Note: the PDK is modified. The flow below ran on IHP SG13G2 with a modified .lib file, in which the cells' delays, pin capacitances and power were randomly rescaled. The results are therefore not those of the original IHP SG13G2. The other PDK files (.lef, .gds, wire RC) are unchanged.

[src/rtl/pipe_stage_buf_if.sv]
// Handshake/payload bundle between two pipeline stages and the buffer sitting between them.
// Pure wiring, no latency of its own.
// Carries both the upstream valid/ready_go/allow_in and the downstream allow_in/valid pairs.
// Ports (slave = buffer view):
//   in : flush, up_valid, up_ready_go, up_data, stall, down_allow_in
//   out: allow_in, ready_go, out_valid, out_data, count
interface pipe_stage_buf_if #(
    parameter int DATA_W = 160
);
    logic              flush;
    logic              up_valid;
    logic              up_ready_go;
    logic [DATA_W-1:0] up_data;
    logic              allow_in;
    logic              stall;
    logic              ready_go;
    logic              down_allow_in;
    logic              out_valid;
    logic [DATA_W-1:0] out_data;
    logic [2:0]        count;

    // Environment side: drives the stage controls and sees the buffer state.
    modport master (
        output flush, up_valid, up_ready_go, up_data, stall, down_allow_in,
        input  allow_in, ready_go, out_valid, out_data, count
    );

    // Buffer side.
    modport slave (
        input  flush, up_valid, up_ready_go, up_data, stall, down_allow_in,
        output allow_in, ready_go, out_valid, out_data, count
    );
endinterface

[src/rtl/pipe_stage_buf.sv]
// Inter-stage pipeline buffer: opaque DATA_W payload held in a DEPTH-entry circular store.
// Latency 1 cycle: a pushed beat appears on out_valid/out_data on the next cycle (no bypass).
// Backpressure: DEPTH=1 allow_in is combinational from down_allow_in/stall; DEPTH>=2 allow_in is registered (count<DEPTH).
// Ports: clk, reset (async, active-low), bus (pipe_stage_buf_if.slave: flush, stall,
//        up_valid/up_ready_go/up_data -> allow_in, down_allow_in -> ready_go/out_valid/out_data/count).
module pipe_stage_buf #(
    parameter int                DATA_W   = 160,
    parameter int                DEPTH    = 2,
    parameter logic [DATA_W-1:0] RST_DATA = '0
) (
    input logic             clk,
    input logic             reset,
    pipe_stage_buf_if.slave bus
);
    localparam int              PTR_W = (DEPTH > 1) ? $clog2(DEPTH) : 1;
    localparam logic [PTR_W-1:0] LAST = PTR_W'(DEPTH - 1);
    localparam logic [2:0]       FULL = 3'(DEPTH);

    logic [DATA_W-1:0] mem_q [DEPTH];
    logic [PTR_W-1:0]  wr_ptr_q, wr_ptr_d;
    logic [PTR_W-1:0]  rd_ptr_q, rd_ptr_d;
    logic [2:0]        count_q, count_d;
    logic              out_valid;
    logic              ready_go;
    logic              allow_in;
    logic              push;
    logic              pop;

    assign out_valid = (count_q != 3'd0);
    assign ready_go  = !bus.stall;

    // A single-entry buffer must accept a new beat in the same cycle the old one
    // leaves, so its allow_in looks through to downstream. Deeper buffers use the
    // spare entry to cut that path and keep allow_in purely registered.
    generate
        if (DEPTH == 1) begin : g_comb_allow
            assign allow_in = !out_valid || (ready_go && bus.down_allow_in);
        end else begin : g_reg_allow
            assign allow_in = (count_q < FULL);
        end
    endgenerate

    // Flush kills both sides of the handshake in the cycle it is asserted.
    assign push = bus.up_valid && bus.up_ready_go && allow_in && !bus.flush;
    assign pop  = out_valid && ready_go && bus.down_allow_in && !bus.flush;

    function automatic logic [PTR_W-1:0] ptr_inc(input logic [PTR_W-1:0] p);
        return (p == LAST) ? '0 : p + 1'b1;
    endfunction

    always_comb begin
        count_d  = count_q;
        wr_ptr_d = wr_ptr_q;
        rd_ptr_d = rd_ptr_q;
        if (bus.flush) begin
            count_d  = '0;
            wr_ptr_d = '0;
            rd_ptr_d = '0;
        end else begin
            if (push) wr_ptr_d = ptr_inc(wr_ptr_q);
            if (pop)  rd_ptr_d = ptr_inc(rd_ptr_q);
            count_d = count_q + 3'(push) - 3'(pop);
        end
    end

    always_ff @(posedge clk or negedge reset) begin
        if (!reset) begin
            count_q  <= '0;
            wr_ptr_q <= '0;
            rd_ptr_q <= '0;
        end else begin
            count_q  <= count_d;
            wr_ptr_q <= wr_ptr_d;
            rd_ptr_q <= rd_ptr_d;
        end
    end

    // Payload storage needs no reset: an entry is only ever observed while count
    // covers it, and count is cleared by reset and flush.
    always_ff @(posedge clk) begin
        if (push) mem_q[wr_ptr_q] <= bus.up_data;
    end

    assign bus.allow_in  = allow_in;
    assign bus.ready_go  = ready_go;
    assign bus.out_valid = out_valid;
    assign bus.out_data  = out_valid ? mem_q[rd_ptr_q] : RST_DATA;
    assign bus.count     = count_q;
endmodule

[src/flat_wrapper.sv]
// flat-port wrapper written by rule: the top's interface ports become plain ports
module pipe_stage_buf_flat 
#(
    parameter int                DATA_W   = 160,
    parameter int                DEPTH    = 2,
    parameter logic [DATA_W-1:0] RST_DATA = '0
)
  (clk, reset, bus_flush, bus_up_valid, bus_up_ready_go, bus_up_data, bus_stall, bus_down_allow_in, bus_allow_in, bus_ready_go, bus_out_valid, bus_out_data, bus_count);
  pipe_stage_buf_if #(.DATA_W(DATA_W)) bus_i ();
  input logic clk;
  input logic reset;
  input wire logic [$bits(bus_i.flush)-1:0] bus_flush;
  input wire logic [$bits(bus_i.up_valid)-1:0] bus_up_valid;
  input wire logic [$bits(bus_i.up_ready_go)-1:0] bus_up_ready_go;
  input wire logic [$bits(bus_i.up_data)-1:0] bus_up_data;
  input wire logic [$bits(bus_i.stall)-1:0] bus_stall;
  input wire logic [$bits(bus_i.down_allow_in)-1:0] bus_down_allow_in;
  output wire logic [$bits(bus_i.allow_in)-1:0] bus_allow_in;
  output wire logic [$bits(bus_i.ready_go)-1:0] bus_ready_go;
  output wire logic [$bits(bus_i.out_valid)-1:0] bus_out_valid;
  output wire logic [$bits(bus_i.out_data)-1:0] bus_out_data;
  output wire logic [$bits(bus_i.count)-1:0] bus_count;
  assign bus_i.flush = bus_flush;
  assign bus_i.up_valid = bus_up_valid;
  assign bus_i.up_ready_go = bus_up_ready_go;
  assign bus_i.up_data = bus_up_data;
  assign bus_i.stall = bus_stall;
  assign bus_i.down_allow_in = bus_down_allow_in;
  assign bus_allow_in = bus_i.allow_in;
  assign bus_ready_go = bus_i.ready_go;
  assign bus_out_valid = bus_i.out_valid;
  assign bus_out_data = bus_i.out_data;
  assign bus_count = bus_i.count;
  pipe_stage_buf #(.DATA_W(DATA_W), .DEPTH(DEPTH), .RST_DATA(RST_DATA)) u_core (.clk(clk), .reset(reset), .bus(bus_i));
endmodule
[config.mk]
export PLATFORM = ihp-sg13g2
export DESIGN_NAME = pipe_stage_buf_flat
export DESIGN_NICKNAME = d
export VERILOG_FILES = /design/src/rtl/pipe_stage_buf_if.sv /design/src/rtl/pipe_stage_buf.sv /design/src/flat_wrapper.sv
export SDC_FILE = /design/constraint.sdc
export NUM_CORES = 1
export LEC_CHECK = 0
export BUFFER_PORTS_ARGS = -buffer_cell sg13g2_buf_2
export CAP_MARGIN = 20
export CORE_MARGIN = 18
export CORE_UTILIZATION = 55
export DETAILED_ROUTE_END_ITERATION = 12
export LIB_FILES = /design/modified/sg13g2_stdcell_typ_1p20V_25C.lib
export PLACE_DENSITY = 0.82
export RECOVER_POWER = 25
export SETUP_SLACK_MARGIN = 0.05
export SLEW_MARGIN = 10
export SYNTH_ARGS = -nofsm -noshare
export SYNTH_HDL_FRONTEND = slang
export SYNTH_SLANG_ARGS = --single-unit
export TNS_END_PERCENT = 50
[constraint.sdc]
create_clock -name clk -period 3.9 [get_ports clk]
set_clock_uncertainty 0.2 [all_clocks]
set_input_delay 0.39 -clock clk [delete_from_list [all_inputs] [get_ports clk]]
set_output_delay 0.39 -clock clk [all_outputs]
set_load 0.02 [all_outputs]
[ihp-sg13g2_excerpts/config.mk]
# Some lines of ihp-sg13g2/config.mk
# A value set with ?= is a default, which the design's own settings replace.
export DONT_USE_CELLS += \
sg13g2_lgcp_1 \
sg13g2_sighold \
sg13g2_slgcp_1 \
sg13g2_dfrbp_2
export MIN_ROUTING_LAYER    ?= Metal2
export MAX_ROUTING_LAYER    ?= Metal5
[ihp-sg13g2_excerpts/tech.lef]
# Some lines of ihp-sg13g2/lef/sg13g2_tech.lef
LAYER Metal1
  TYPE ROUTING ;
  DIRECTION HORIZONTAL ;
  PITCH 0.42 ;
  WIDTH 0.16 ;
END Metal1
LAYER Metal2
  TYPE ROUTING ;
  DIRECTION VERTICAL ;
  PITCH 0.48 ;
  WIDTH 0.20 ;
END Metal2
LAYER Metal3
  TYPE ROUTING ;
  DIRECTION HORIZONTAL ;
  PITCH 0.42 ;
  WIDTH 0.20 ;
END Metal3
LAYER Metal4
  TYPE ROUTING ;
  DIRECTION VERTICAL ;
  PITCH 0.48 ;
  WIDTH 0.20 ;
END Metal4
LAYER Metal5
  TYPE ROUTING ;
  DIRECTION HORIZONTAL ;
  PITCH 0.42 ;
  WIDTH 0.20 ;
END Metal5
# Some lines of ihp-sg13g2/lef/sg13g2_stdcell.lef
SITE CoreSite
  CLASS CORE ;
  SIZE 0.48 BY 3.78 ;
END CoreSite
[ihp-sg13g2_excerpts/setRC.tcl]
# Some lines of ihp-sg13g2/setRC.tcl
# kohm/um and pF/um, for estimates until the routed wires are extracted.
set_layer_rc -layer Metal2 -resistance 2.53519E-03 -capacitance 1.69121E-04
set_layer_rc -layer Metal3 -resistance 1.54329E-03 -capacitance 1.82832E-04
set_layer_rc -layer Metal4 -resistance 6.31424E-04 -capacitance 1.66454E-04
set_layer_rc -layer Metal5 -resistance 6.84051E-04 -capacitance 8.57431E-05
set_wire_rc -signal -resistance 2.07259E-03 -capacitance 1.73072E-04
set_wire_rc -clock -resistance 2.48603E-03 -capacitance 1.44812E-04
[ihp-sg13g2_excerpts/modified/cells.lib]
/* modified .lib (not the original values) */
/* Excerpt of the modified library that the flow read. Cells: for some kinds of gate, the type with
   the most instances after synthesis of run 1. It also covers part of the worst setup path after
   layout of run 1. Delay tables are given for some arcs of that path, cut to the rows and columns
   near its slews and loads. Of an arc's conditions, only those that set its delay on the path are
   kept. Further tables are examples, with their first few index points only. Everything else is
   left out. */
/* /design/modified/sg13g2_stdcell_typ_1p20V_25C.lib (modified) */
library (sg13g2_stdcell_typ_1p20V_25C) {
  delay_model : table_lookup;
  capacitive_load_unit (1,pf);
  leakage_power_unit : "1pW";
  time_unit : "1ns";
  voltage_unit : "1V";
  nom_voltage : 1.2;
  power_lut_template (POWER_7x7ds1) {
    variable_1 : input_transition_time;
    variable_2 : total_output_net_capacitance;
  }
  lu_table_template (TIMING_DELAY_7x7ds1) {
    variable_1 : input_net_transition;
    variable_2 : total_output_net_capacitance;
  }
  power_lut_template (passive_POWER_7x1ds1) {
    variable_1 : input_transition_time;
  }
  cell (sg13g2_a21oi_1) {
    area : 9.072;
    cell_leakage_power : 154.544;
    pin (Y) {
      direction : "output";
      function : "!((A1*A2)+B1)";
      max_capacitance : 0.3;
      timing () {
        related_pin : "B1";
        timing_sense : negative_unate;
        timing_type : combinational;
        when : "(A1 * !A2)";
        cell_fall (TIMING_DELAY_7x7ds1) {
          index_1 ("0.0966, 0.174, 0.3294, 0.6408");
          index_2 ("0.001, 0.0234");
          values ( \
            "0.0484533, 0.132575", \
            "0.0612066, 0.170521", \
            "0.07762, 0.227432", \
            "0.0993275, 0.31087" \
          );
        }
      }
      internal_power () {
        related_pin : "B1";
        rise_power (POWER_7x7ds1) {
          index_1 ("0.0186, 0.0966");
          index_2 ("0.001, 0.0234");
          values ( \
            "0.00108034, 0.00129589", \
            "0.00105171, 0.001176" \
          );
        }
      }
    }
    pin (A1) {
      direction : "input";
      capacitance : 0.00337559;
    }
    pin (A2) {
      direction : "input";
      capacitance : 0.00341543;
    }
    pin (B1) {
      direction : "input";
      capacitance : 0.00322368;
    }
  }
  cell (sg13g2_and2_1) {
    area : 9.072;
    cell_leakage_power : 308.246;
    pin (X) {
      direction : "output";
      function : "(A*B)";
      max_capacitance : 0.3;
      timing () {
        related_pin : "A";
        timing_sense : positive_unate;
        timing_type : combinational;
        cell_rise (TIMING_DELAY_7x7ds1) {
          index_1 ("0.0186, 0.0966, 0.174");
          index_2 ("0.001, 0.0234, 0.039");
          values ( \
            "0.052375, 0.106715, 0.14124", \
            "0.0778049, 0.132914, 0.167379", \
            "0.0944927, 0.150254, 0.184898" \
          );
        }
      }
    }
    pin (A) {
      direction : "input";
      capacitance : 0.00233916;
    }
    pin (B) {
      direction : "input";
      capacitance : 0.00233323;
    }
  }
  cell (sg13g2_buf_1) {
    area : 7.2576;
    cell_leakage_power : 217.324;
    pin (X) {
      direction : "output";
      function : "A";
      max_capacitance : 0.3;
      timing () {
        related_pin : "A";
        timing_sense : positive_unate;
        timing_type : combinational;
        cell_rise (TIMING_DELAY_7x7ds1) {
          index_1 ("0.0186, 0.0966, 0.174, 0.3294, 0.6408, 1.263, 2.5074");
          index_2 ("0.0234, 0.039, 0.0648");
          values ( \
            "0.132612, 0.182725, 0.265442", \
            "0.171612, 0.221806, 0.304393", \
            "0.196396, 0.246494, 0.329221", \
            "0.23311, 0.283114, 0.365467", \
            "0.286359, 0.335935, 0.418183", \
            "0.362448, 0.411933, 0.493525", \
            "0.467667, 0.521502, 0.604124" \
          );
        }
      }
    }
    pin (A) {
      direction : "input";
      capacitance : 0.00226339;
    }
  }
  cell (sg13g2_buf_2) {
    area : 9.072;
    pin (X) {
      direction : "output";
      function : "A";
      max_capacitance : 0.6;
      timing () {
        related_pin : "A";
        timing_sense : positive_unate;
        timing_type : combinational;
        cell_fall (TIMING_DELAY_7x7ds1) {
          index_1 ("0.0186, 0.0966");
          index_2 ("0.001, 0.0468");
          values ( \
            "0.0702049, 0.140953", \
            "0.111928, 0.184171" \
          );
        }
      }
    }
    pin (A) {
      direction : "input";
      capacitance : 0.00261926;
    }
  }
  cell (sg13g2_dfrbpq_1) {
    area : 48.9888;
    cell_leakage_power : 658.566;
    pin (Q) {
      direction : "output";
      function : "IQ";
      max_capacitance : 0.3;
      timing () {
        related_pin : "CLK";
        timing_sense : non_unate;
        timing_type : rising_edge;
        cell_fall (TIMING_DELAY_7x7ds1) {
          index_1 ("0.0186, 0.0966");
          index_2 ("0.001, 0.0234, 0.039, 0.0648");
          values ( \
            "0.180513, 0.244668, 0.285165, 0.352005", \
            "0.224516, 0.288818, 0.329476, 0.39628" \
          );
        }
      }
    }
    pin (CLK) {
      direction : "input";
      capacitance : 0.00299125;
      internal_power () {
        rise_power (passive_POWER_7x1ds1) {
          index_1 ("0.0186, 0.0966, 0.174");
          values ( \
            "0.00640714, 0.00618309, 0.0061984" \
          );
        }
      }
    }
    pin (D) {
      direction : "input";
      capacitance : 0.00153319;
    }
    pin (RESET_B) {
      direction : "input";
      capacitance : 0.00549359;
    }
    ff (IQ,IQN) {
      clear : "RESET_B'";
      clocked_on : "CLK";
      next_state : "D";
    }
  }
  cell (sg13g2_inv_1) {
    area : 5.4432;
    cell_leakage_power : 110.256;
    pin (Y) {
      direction : "output";
      function : "!(A)";
      max_capacitance : 0.3;
      timing () {
        related_pin : "A";
        timing_sense : negative_unate;
        timing_type : combinational;
        cell_rise (TIMING_DELAY_7x7ds1) {
          index_1 ("0.0186, 0.0966");
          index_2 ("0.001, 0.0234, 0.039");
          values ( \
            "0.0238551, 0.0984804, 0.148639", \
            "0.0462067, 0.14776, 0.199917" \
          );
        }
      }
    }
    pin (A) {
      direction : "input";
      capacitance : 0.00318287;
    }
  }
  cell (sg13g2_mux2_1) {
    area : 18.144;
    cell_leakage_power : 495.141;
    pin (X) {
      direction : "output";
      function : "(!S*A0)+(S*A1)";
      max_capacitance : 0.3;
      timing () {
        related_pin : "A0";
        timing_sense : positive_unate;
        timing_type : combinational;
        cell_rise (TIMING_DELAY_7x7ds1) {
          index_1 ("0.0186, 0.0966, 0.174");
          index_2 ("0.001, 0.0234, 0.039");
          values ( \
            "0.0917597, 0.173782, 0.225339", \
            "0.133007, 0.215416, 0.267085", \
            "0.161076, 0.244522, 0.296357" \
          );
        }
      }
      internal_power () {
        related_pin : "S";
        rise_power (POWER_7x7ds1) {
          index_1 ("0.0186, 0.0966, 0.174");
          index_2 ("0.001, 0.0234");
          values ( \
            "0.00726142, 0.0075659", \
            "0.00718834, 0.00747738", \
            "0.00716338, 0.00739578" \
          );
        }
      }
    }
    pin (A0) {
      direction : "input";
      capacitance : 0.00241908;
    }
    pin (A1) {
      direction : "input";
      capacitance : 0.00250961;
    }
    pin (S) {
      direction : "input";
      capacitance : 0.00439377;
    }
  }
  cell (sg13g2_nand2b_1) {
    area : 9.072;
    cell_leakage_power : 192.927;
    pin (Y) {
      direction : "output";
      function : "!(!A_N*B)";
      max_capacitance : 0.3;
      timing () {
        related_pin : "A_N";
        timing_sense : positive_unate;
        timing_type : combinational;
        cell_rise (TIMING_DELAY_7x7ds1) {
          index_1 ("0.0186, 0.0966, 0.174");
          index_2 ("0.001, 0.0234, 0.039");
          values ( \
            "0.0349002, 0.0787672, 0.107926", \
            "0.0572455, 0.101495, 0.130779", \
            "0.0713383, 0.115992, 0.145231" \
          );
        }
      }
    }
    pin (A_N) {
      direction : "input";
      capacitance : 0.00183859;
    }
    pin (B) {
      direction : "input";
      capacitance : 0.0024808;
    }
  }
  cell (sg13g2_nor2_1) {
    area : 7.2576;
    cell_leakage_power : 120.239;
    pin (Y) {
      direction : "output";
      function : "!(A+B)";
      max_capacitance : 0.3;
    }
    pin (A) {
      direction : "input";
      capacitance : 0.00325353;
    }
    pin (B) {
      direction : "input";
      capacitance : 0.00312339;
    }
  }
  cell (sg13g2_nor3_1) {
    area : 9.072;
    pin (Y) {
      direction : "output";
      function : "!(A+B+C)";
      max_capacitance : 0.3;
      timing () {
        related_pin : "A";
        timing_sense : negative_unate;
        timing_type : combinational;
        cell_rise (TIMING_DELAY_7x7ds1) {
          index_1 ("0.0966, 0.174");
          index_2 ("0.0234, 0.039, 0.0648");
          values ( \
            "0.263596, 0.382758, 0.579532", \
            "0.282474, 0.401823, 0.598664" \
          );
        }
      }
    }
    pin (A) {
      direction : "input";
      capacitance : 0.00322175;
    }
    pin (B) {
      direction : "input";
      capacitance : 0.00323382;
    }
    pin (C) {
      direction : "input";
      capacitance : 0.00310167;
    }
  }
  cell (sg13g2_o21ai_1) {
    area : 9.072;
    cell_leakage_power : 184.894;
    pin (Y) {
      direction : "output";
      function : "!((A1+A2)*B1)";
      max_capacitance : 0.3;
      timing () {
        related_pin : "A1";
        timing_sense : negative_unate;
        timing_type : combinational;
        cell_rise (TIMING_DELAY_7x7ds1) {
          index_1 ("0.0186, 0.0966");
          index_2 ("0.001, 0.0234");
          values ( \
            "0.0721888, 0.241517", \
            "0.102976, 0.276515" \
          );
        }
      }
    }
    pin (A1) {
      direction : "input";
      capacitance : 0.0030344;
    }
    pin (A2) {
      direction : "input";
      capacitance : 0.00300654;
    }
    pin (B1) {
      direction : "input";
      capacitance : 0.00288867;
    }
  }
  cell (sg13g2_or3_2) {
    area : 14.5152;
    cell_leakage_power : 306.693;
    pin (X) {
      direction : "output";
      function : "(A+B+C)";
      max_capacitance : 0.6;
      timing () {
        related_pin : "A";
        timing_sense : positive_unate;
        timing_type : combinational;
        cell_rise (TIMING_DELAY_7x7ds1) {
          index_1 ("0.0186, 0.0966, 0.174");
          index_2 ("0.001, 0.0468");
          values ( \
            "0.04766, 0.0948006", \
            "0.0756768, 0.12327", \
            "0.0957498, 0.144641" \
          );
        }
      }
    }
    pin (A) {
      direction : "input";
      capacitance : 0.00287012;
    }
    pin (B) {
      direction : "input";
      capacitance : 0.00279891;
    }
    pin (C) {
      direction : "input";
      capacitance : 0.00266035;
    }
  }
  cell (sg13g2_tiehi) {
    area : 7.2576;
    cell_leakage_power : 149.23;
    pin (L_HI) {
      direction : "output";
      function : "1";
    }
  }
  cell (sg13g2_xnor2_1) {
    area : 14.5152;
    cell_leakage_power : 286.307;
    pin (Y) {
      direction : "output";
      function : "!(A^B)";
      max_capacitance : 0.3;
      timing () {
        related_pin : "A";
        timing_sense : non_unate;
        timing_type : combinational;
        cell_rise (TIMING_DELAY_7x7ds1) {
          index_1 ("0.0186, 0.0966, 0.174");
          index_2 ("0.001, 0.0234, 0.039");
          values ( \
            "0.0440608, 0.150996, 0.223841", \
            "0.0663696, 0.177052, 0.250192", \
            "0.0802282, 0.199557, 0.273329" \
          );
        }
      }
    }
    pin (A) {
      direction : "input";
      capacitance : 0.00466609;
    }
    pin (B) {
      direction : "input";
      capacitance : 0.0042233;
    }
  }
}
Results with the modified .lib:
-- Cells and area after synthesis of run 1, for the excerpt's cell types
- instances and area (library cell ; count ; area of all instances (um^2)):
    dfrbpq_1 ; 325 ; 15921.4
    mux2_1 ; 320 ; 5806.1
    a21oi_1 ; 163 ; 1478.7
    nand2b_1 ; 163 ; 1478.7
    buf_1 ; 32 ; 232.2
    buf_2 ; 23 ; 208.7
    nor2_1 ; 4 ; 29.0
    inv_1 ; 3 ; 16.3
    xnor2_1 ; 2 ; 29.0
    and2_1 ; 2 ; 18.1
    or3_2 ; 1 ; 14.5
    nor3_1 ; 1 ; 9.1
    o21ai_1 ; 1 ; 9.1
    tiehi ; 1 ; 7.3
    types not in the excerpt (12) ; 206 ; 2565.6
    all cells ; 1247 ; 27823.8

-- Worst setup path after layout of run 1, arc by arc
Extracted parasitics: loads include the wires, and delays are computed at the effective capacitance, not at the whole load.
- path kind: register to output
- clock arrival at the launching flip-flop: 0.3742 ns
- arcs (library cell ; timing arc ; edge in and out ; wire delay to the input (ns) ; input slew (ns) ; fanout ; load (pF) ; arc delay (ns)):
    dfrbpq_1 ; CLK to Q ; rise to fall ; 0.0000 ; 0.0310 ; 7 ; 0.0316 ; 0.2730
    nor3_1 ; A to Y ; fall to rise ; 0.0003 ; 0.1198 ; 7 ; 0.0584 ; 0.5360
    buf_1 ; A to X ; rise to rise ; 0.0004 ; 0.6446 ; 5 ; 0.0274 ; 0.2994
    buf_1 ; A to X ; rise to rise ; 0.0005 ; 0.1406 ; 8 ; 0.0445 ; 0.2527
    buf_1 ; A to X ; rise to rise ; 0.0012 ; 0.2144 ; 8 ; 0.0454 ; 0.2758
    a21oi_1 ; B1 to Y ; rise to fall ; 0.0001 ; 0.2189 ; 1 ; 0.0107 ; 0.1184
    buf_2 ; A to X ; fall to fall ; 0.0002 ; 0.0940 ; 1 ; 0.0227 ; 0.1445
- arrival time: 2.2770 ns
- required time: 3.3100 ns
- slack: 1.0330 ns

Results with the modified .lib:
==> impl_metrics.yaml, run 1 <==
outcome:
  outcome: "complete, no violations"
clock_network:
  cts_setup_buffers: 0
  clock-sinks: 325
  cts_tree: "done"
  clk_latency_ps: 370
  root_buffer: "buf_8"
  htreeDepth: 3
  cts_buffers: 50
  clk_pin_slew_ps: 30
  clk_path_buf_depth: 3
  postCtsResizedCells: 0
sta:
  setup-tns-final_ps: 0
  fmax_mhz: 349
  setup_slack_ps: 1030
  tightestPinTransition_ps: 645
  hold_slack_ps: 43.0
  rsz0062_at_grt: "false"
  relSlewSlack_pct: 74.3
  finalHoldViolations: 0
  period_share_pct: 73.5
  finalSetupViolations: 0
  drv_fanout: 0
  slew_violations: 0
  period_minus_slack_ps: 2870
detailed_routing:
  vias: 10581
  wl_metal2_um: 28800
  dr_wl_metal4_um: 867
  drc: 0
  wl_metal3_um: 24400
  ant_nets: 0
  post_drt_wl_per_cell_um: 27.0
  dr.first_iter.drc_count: 473
  wirelength_um: 54100
  viasPerCell: 5.29
  firstDrtPassIters: 5
synthesis:
  ys_ff_latch: 325
  synth.top_cell.area_share_pct: 57.2
  ys_seq_area_share_pct: 57.2
  yosys.area.top_type: "dfrbpq_1"
  ys.warnings.count: 1
  post_synth_num_cell_types: 26
  syn_avg_cell_area_um2: 22.3
  synth_area_leaders: "dfrbpq_1 (57%), mux2_1 (21%), a21oi_1 (5.3%)"
  synth_area_um2: 27800
  synth_cells: 1247
place:
  dp_hpwl_um: 42600
  numPortBuffers: 332
  place_ws_ps: 1410
  gp_congestion: 0.586
  placed_area_um2: 32400
final_layout:
  n_antenna_cell: 0
  postLayoutCellArea_um2: 34800
  drive_gt1_share_pct: 19.3
  nFillCells: 2293
  area_delta_synth_final_pct: 25.2
  layout_common_cells: "buf_2 (325), dfrbpq_1 (325), mux2_1 (320), tiehi (320)"
  finalNetCount: 2162
worst_setup_path:
  critPathRequiredTime_ps: 3310
  cp-end-kind: "output pin"
  crit_arrival_ps: 2280
  reg2regPathDepth: 7
  cp_max_fo: 8
  critical_path_class: "register to output pin"
  reg2reg_to: "u_core.mem_q[1][8]"
  cp-startpoint: "u_core.bus.count[0]"
  r2r_start: "u_core.bus.count[1]"
  cp-start-kind: "register"
  r2r_slack_ps: 1520
power_and_ir_drop:
  p_switching_mw: 1.81
  power_frac_clock_pct: 33.0
  p_leak_nw: 2680
  p_int_mw: 5.00
  ir_drop_v: 0.00293
  p_comb_share_pct: 14.6
  p_sw_share_pct: 26.5
  power_frac_seq_pct: 52.4
  p_per_area_nw_per_um2: 195
floorplan:
  die_area_um2: 68100
  die_w_um: 261
  nWellTaps: 0
  coreArea_um2: 50100
  initial_core_util_pct: 55.5
  num_rows: 59
  ios: 333
  die_h_um: 261
grt:
  grt_usage_pct: 10.3
  antenna_found_initial: 0
  grt_max_degree: 9
  grt-ovfl-total: 0
  grt_pass1_wl_um: 83200
  grt_pass1_vias: 11628
min_path:
  hp-class: "primary input to register"
  hold_path_end: "u_core.mem_q[0][57]"
  min_from: "bus_up_data[57]"
  min_path_cells: 2
run:
  maxCapViolCount: 0
==> logic make-up (layout without fill, tap and decap cells) <==
family / count (synthesis) / in the layout / synth area share (%)
compound gates: 165 / 165 / 5.39
mux: 321 / 321 / 20.9
flops: 325 / 325 / 57.2
other cells: 1 / 320 / 0.0261
simple gates: 338 / 338 / 10.0
buf+inv: 95 / 530 / 6.31
xor+xnor: 2 / 2 / 0.104
==> through the flow <==
step,utilization [%],power [mW],std cells
global placement,64.7,4.50,1940
CTS,69.5,6.83,1999
finish,69.5,6.81,2001
detailed placement,64.7,4.56,1940
global route,69.5,7.13,2001
floorplan,-,4.20,1566
==> per-layer routing <==
metal | vias up | share of wire, % | global-route usage, %
Metal2 | 4774 | 53 | 25.2
Metal4 | 0 | 1.6 | 0.0761
Metal1 | 5677 | - | -
Metal3 | 130 | 45 | 16.8
Metal5 | - | 0 | 0
==> Yosys cell counts <==
| cell type | instances |
|---|---|
| dfrbpq_1 | 325 |
| mux2_1 | 320 |
| a21oi_1 | 163 |
| nand2b_1 | 163 |
| nand2_1 | 161 |
| buf_1 | 32 |
| buf_2 | 23 |
| buf_16 | 22 |
| buf_8 | 9 |
| buf_4 | 6 |
| nor2_1 | 4 |
| inv_1 | 3 |
| and2_1 | 2 |
| xnor2_1 | 2 |
| a21o_1 | 1 |
| mux2_2 | 1 |
| nand2_2 | 1 |
| nand3_1 | 1 |
| nand4_1 | 1 |
| nor2_2 | 1 |
| nor2b_1 | 1 |
| nor3_1 | 1 |
| nor3_2 | 1 |
| o21ai_1 | 1 |
| or3_2 | 1 |
| tiehi | 1 |
==> state kept, by name, summed over array words and instances (netlist names) <==
| signal | count |
|---|---|
| u_core.rd_ptr_q | 1 |
| u_core.wr_ptr_q | 1 |
| u_core.bus.count | 3 |
| u_core.mem_q | 320 |
==> area by class of cell <==
cell class / instances / area, um2 / share of cell area (%)
multi-input combinational: 826 / 10100 / 29.1
clock buffer: 58 / 2410 / 6.93
timing repair buffer: 469 / 4030 / 11.6
tie: 320 / 2320 / 6.67
sequential: 325 / 15900 / 45.7
inverter: 3 / 16.3 / 0.0469
==> power by group through the flow <==
stage	registers [mW]	clock network [mW]	logic [mW]
2_1_floorplan	3.47	0	0.726
3_3_place_gp	3.56	0	0.944
3_5_place_dp	3.59	0	0.975
4_1_cts	3.57	2.27	0.993
5_1_grt	3.64	2.39	1.11
6_report	3.57	2.25	0.993
==> what timing repair did <==
action / in CTS / in global routing
hold buffers: 1 / 2
setup endpoints to repair: 0 / 0
hold endpoints to repair: 1 / 2
==> how the worst max path moves through the flow <==
stage	endpoint	slack [ps]
5_1_grt	bus_out_data[135]	860
2_1_floorplan	bus_out_data[100]	2320
3_3_place_gp	bus_out_data[135]	1430
4_1_cts	bus_out_data[135]	1000
6_report	bus_out_data[135]	1030
3_5_place_dp	bus_out_data[135]	1410
==> worst max-delay path, cell delays in order (launching register included) <==
cell      delay, ps
dfrbpq_1        270
nor3_1          540
buf_1           300
buf_1           250
buf_1           280
a21oi_1         120
buf_2           140
(Power assumes the default switching activity.)
==> run 2, diff against run 1 <==
- ABC_AREA: unset -> 1
- PLACE_DENSITY: 0.82 -> 0.79
- clock period: 3.9 -> 3 ns (I/O delays scaled with it)
Results with the modified .lib:
==> impl_metrics.yaml, run 2 <==
final_layout:
  postLayoutCellArea_um2: 42700
  nFillCells: 2835
  final_util_pct: 69.8
  n_antenna_cell: 0
  area_delta_synth_final_pct: 25.1
  drive_gt1_share_pct: 29.4
  largest_register_ffs: 320
  layout_common_cells: "nand2_1 (738), nand2_2 (561), inv_1 (329)"
  largest-register: "u_core.mem_q"
  finalNetCount: 3363
  final_common_cell: "nand2_1"
worst_setup_path:
  crit_path_max_incr_delay_ps: 440
  critPathTopFamily: "buffers and inverters"
  crit_slowest_cell: "dlygate4sd3_1"
  crit_arrival_ps: 2640
  r2r_slack_ps: 950
  cp-start-kind: "primary input"
  cp_max_fo: 8
  critical_path_class: "primary input to register"
  path_buf_inv: 6
  cp-end-kind: "register"
  critPathRequiredTime_ps: 3050
  path_cells: "dlygate4sd3_1 > buf_2 > nand2_1 > dlygate4sd3_1 > nor2_2 > nand2_1 > nor2_1 > buf_8 > buf_1 > buf_1 > nand2_2 > nand2_2"
grt:
  antenna_found_initial: 0
  grt_usage_pct: 11.0
  grt_pass1_vias: 16243
  grt_pass1_wl_um: 108000
  grt_max_degree: 9
  grt-ovfl-total: 0
min_path:
  hp-class: "primary input to register"
sta:
  hold_slack_ps: 45.5
  rsz0062_at_grt: "false"
  slew_violations: 0
  finalHoldViolations: 0
  drv_fanout: 0
  tightestPinTransition_ps: 471
  fmax_mhz: 386
  finalSetupViolations: 0
  period_minus_slack_ps: 2590
  relSlewSlack_pct: 81.2
  setup-tns-final_ps: 0
  period_share_pct: 86.4
floorplan:
  die_area_um2: 81200
  num_rows: 65
  die_w_um: 285
  die_h_um: 285
  ios: 333
  coreArea_um2: 61100
  initial_core_util_pct: 55.8
  nWellTaps: 0
synthesis:
  syn_avg_cell_area_um2: 15.1
  yosys.area.top_type: "dfrbpq_1"
  synth_cells: 2257
  synthFlopType: "dfrbpq_1"
  synth.top_cell.area_share_pct: 46.7
  synth_area_um2: 34100
  yosys-top-cells-count: "nand2_1 (705), nand2_2 (594), inv_1 (328)"
  ys.warnings.count: 1
  post_synth_num_cell_types: 18
  ys_ff_latch: 325
  ys_seq_area_share_pct: 46.7
  yosysMostFrequentCell: "nand2_1"
  synth_area_leaders: "dfrbpq_1 (47%), nand2_2 (19%), nand2_1 (15%)"
outcome:
  outcome: "complete, no violations"
detailed_routing:
  dr.first_iter.drc_count: 741
  dr_wl_metal4_um: 2190
  post_drt_wl_per_cell_um: 21.6
  wl_metal2_um: 38300
  ant_nets: 0
  drc: 0
  viasPerCell: 4.94
  wirelength_um: 69300
  routed.top_layer: "Metal4"
  firstDrtPassIters: 5
  wl_metal3_um: 28800
  vias: 15816
power_and_ir_drop:
  p_switching_mw: 2.73
  p_int_mw: 6.35
  p_sw_share_pct: 30.0
  power_frac_seq_pct: 50.7
  ir_drop_v: 0.00662
  p_leak_nw: 3250
  p_per_area_nw_per_um2: 213
  power_frac_clock_pct: 32.4
  p_comb_share_pct: 16.9
clock_network:
  cts_buffers: 50
  root_buffer: "buf_8"
  clk_latency_ps: 380
  clk_path_buf_depth: 3
  clock-sinks: 325
  cts_setup_buffers: 0
  clk_pin_slew_ps: 30
  htreeDepth: 3
  cts_tree: "done"
run:
  maxCapViolCount: 0
place:
  placed_area_um2: 37700
  gp_congestion: 0.553
  dp_hpwl_um: 52200
  numPortBuffers: 332
run 2: cell types whose count changed in the layout (fill, tap and decap cells not counted), moves of 11 or more:
cell	previous run	this run
nand2_1	161	738
inv_1	3	329
nand2_2	1	561
dlygate4sd3_1	3	166
mux2_1	320	0
o21ai_1	1	160
a21oi_1	163	0
buf_2	325	314
nand2b_1	163	2
buf_1	140	212
run 2: final cells by class:
cell class / count / area [um2] / area share [%]
clock buffer: 58 / 2410 / 5.66
inverter: 332 / 1820 / 4.26
multi-input combinational: 1472 / 13000 / 30.5
timing repair buffer: 695 / 7160 / 16.8
tie: 320 / 2320 / 5.44
sequential: 325 / 15900 / 37.3
run 2: kinds of logic (layout without fill, tap and decap cells):
kind of cell	count (synthesis)	after routing	share of synthesized area, %
AO/OA/AOI/OAI	160	160	4.26
AND/OR/NAND/NOR	1312	1312	34.3
other	1	320	0.0213
flip-flops	325	325	46.7
buffers and inverters	459	1085	14.7
run 2: power groups by stage:
stage               Combinational [mW]  Clock (mW)  Sequential (mW)
floorplan                         1.02           0             4.52
global placement                  1.36           0             4.59
detailed placement                1.42           0             4.63
CTS                               1.52        2.98             4.60
global route                      1.76        3.14             4.68
finish                            1.53        2.94             4.60
run 2: path summary, 6_finish.rpt:
| path | from | endpoint | cells after the start |
|---|---|---|---|
| max in group asynchronous | reset | u_core.rd_ptr_q | 2 |
| setup / recovery | bus_up_valid | u_core.mem_q[1][145] | 12 |
| min in group asynchronous | reset | u_core.bus.count[2] | 2 |
| setup reg to reg | u_core.bus.count[1] | u_core.mem_q[1][145] | 10 |
| hold reg to reg | u_core.mem_q[1][41] | u_core.mem_q[1][41] | 2 |
| hold / removal | bus_down_allow_in | u_core.rd_ptr_q | 5 |
run 2: what timing repair did:
action | CTS | global route
hold buffers | 166 | 0
hold endpoints to repair | 330 | 0
gates resized for setup | 0 | 0
run 2: stage by stage:
step                      setup slack, ps  cells  power [mW]
final                                 408   3202        9.08
after global routing                  277   3202        9.57
after CTS                             604   3202        9.11
after detailed placement             1050   2978        6.05
after global placement               1080   2978        5.95
after floorplan                      1570   2576        5.53
run 2: routing by layer:
metal / track usage (%) / vias up
Metal4: 0.185 / 0
Metal2: 28.6 / 7058
Metal5: 0 / -
Metal1: - / 8415
Metal3: 16.6 / 343
run 2: worst register-to-register path: cells and delay by family (launching register included):
kind / cells / stage delay, ps
flops: 1 / 250
simple gates: 6 / 620
buf+inv: 4 / 840
==> run 3, diff against run 2 <==
- CTS_CLUSTER_SIZE: unset -> 5
- SKIP_CTS_REPAIR_TIMING: unset -> 1
- clock period: 3 -> 2.45 ns (I/O delays scaled with it)
Results with the modified .lib:
==> impl_metrics.yaml, run 3 (same netlist as run 2, synthesis figures left out) <==
outcome:
  outcome: "finished, violations left"
  violations: "fanout limit"
worst_setup_path:
  cp-endpoint: "u_core.bus.count[1]"
  reg2regPathDepth: 11
  cp-startpoint: "bus_stall"
  r2r_slack_ps: 580
  cp-end-kind: "register"
  reg2reg_to: "u_core.mem_q[0][120]"
  r2r_start: "u_core.bus.count[1]"
  cp-start-kind: "primary input"
  cp_max_fo: 4
  crit_arrival_ps: 2510
  critPathRequiredTime_ps: 2570
  critical_path_class: "primary input to register"
final_layout:
  nFillCells: 2579
  drive_gt1_share_pct: 30.3
  layout_common_cells: "nand2_1 (745), nand2_2 (554), inv_1 (328)"
  largest_register_ffs: 320
  fin_cells: 3251
  largest-register: "u_core.mem_q"
  n_antenna_cell: 0
  finalNetCount: 3405
  area_delta_synth_final_pct: 31.3
  final_common_cell: "nand2_1"
clock_network:
  clk_path_buf_depth: 3
  clock-sinks: 325
  cts_tree: "done"
  root_buffer: "buf_8"
  clk_latency_ps: 460
  cts_buffers: 82
  clk_pin_slew_ps: 20
  htreeDepth: 4
power_and_ir_drop:
  p_int_mw: 9.40
  p_comb_share_pct: 14.3
  finalPower_mw: 13.3
  ir_drop_v: 0.0119
  power_frac_seq_pct: 42.4
  p_switching_mw: 3.92
  p_per_area_nw_per_um2: 298
  p_sw_share_pct: 29.4
  power_frac_clock_pct: 43.3
  p_leak_nw: 3090
place:
  dp_cells: 2983
  gp_congestion: 0.553
  numPortBuffers: 332
  dp_hpwl_um: 52000
floorplan:
  initial_core_util_pct: 55.8
  die_h_um: 285
  num_rows: 65
  coreArea_um2: 61100
  die_area_um2: 81200
  die_w_um: 285
  nWellTaps: 0
  ios: 333
detailed_routing:
  drc: 0
  ant_nets: 0
  dr.first_iter.drc_count: 1064
  vias: 16497
  wirelength_um: 74200
  post_drt_wl_per_cell_um: 22.8
  firstDrtPassIters: 5
  viasPerCell: 5.07
sta:
  drv_fanout: 1
  period_share_pct: 97.7
  tightestPinTransition_ps: 318
  finalHoldViolations: 0
  finalSetupViolations: 0
  setup-tns-final_ps: 0
  relSlewSlack_pct: 87.3
  period_minus_slack_ps: 2390
  rsz0062_at_grt: "false"
  fmax_mhz: 418
  slew_violations: 0
  hold_slack_ps: 86.0
grt:
  grt-ovfl-total: 0
  grt_pass1_wl_um: 106000
  grt_usage_pct: 10.8
  grt_pass1_vias: 15714
  grt_max_degree: 17
  antenna_found_initial: 0
min_path:
  hp-class: "register to register"
run:
  maxCapViolCount: 0
[run 3: cell types whose count changed in the layout (fill, tap and decap cells not counted), sizes merged]
cell	previous run	this run
buf	587	631
dlygate4sd3	166	171
[run 3: area by class of cell]
cell class              instances  area, um2  share of cell area [%]
multi-input cells            1472      13000                    29.1
tie cells                     320       2320                    5.19
flip-flops and latches        325      15900                    35.6
clock buffers                  97       4380                    9.78
inverters                     332       1820                    4.07
repair buffers                705       7310                    16.3
[run 3: power groups by stage]
stage | Clock [mW] | Sequential, mW | Combinational [mW]
finish | 5.77 | 5.65 | 1.91
global route | 6.04 | 5.74 | 2.18
CTS | 5.80 | 5.65 | 1.78
detailed placement | 0 | 5.66 | 1.75
global placement | 0 | 5.62 | 1.67
floorplan | 0 | 5.53 | 1.25
[run 3: worst min-delay path by stage]
stage	cells after the start	slack, ps	startpoint	endpoint
5_1_grt	2	100	u_core.mem_q[1][132]	u_core.mem_q[1][132]
6_report	2	90	u_core.mem_q[1][41]	u_core.mem_q[1][41]
3_3_place_gp	2	80	u_core.mem_q[1][23]	u_core.mem_q[1][23]
4_1_cts	3	-320	bus_up_data[48]	u_core.mem_q[0][48]
2_1_floorplan	2	70	u_core.mem_q[1][0]	u_core.mem_q[1][0]
3_5_place_dp	2	80	u_core.mem_q[1][142]	u_core.mem_q[1][142]
[run 3: stage by stage]
stage	util [%]	setup slack (ps)	area [um2]
floorplan	-	1080	36400
global placement	61.8	669	37800
detailed placement	61.8	613	37800
CTS	69.0	72.2	42200
global route	73.3	32.3	44800
finish	73.3	55.3	44800
[run 3: per-layer routing]
metal | wire (um) | share of wire (%) | global-route usage, %
Metal2 | 39700 | 54 | 27.6
Metal3 | 30500 | 41 | 16.7
Metal4 | 3880 | 5.2 | 0.138
Metal5 | 46 | 0.062 | 0
[run 3: critical path, stage by stage]
cell	delay, ps
dlygate4sd3_1	440
buf_1	120
nor2_1	90
dlygate4sd3_1	510
nand4_1	150
nand2_1	60
nand2_1	30
dlygate4sd3_1	430
nand2_1	30
dlygate4sd3_1	420
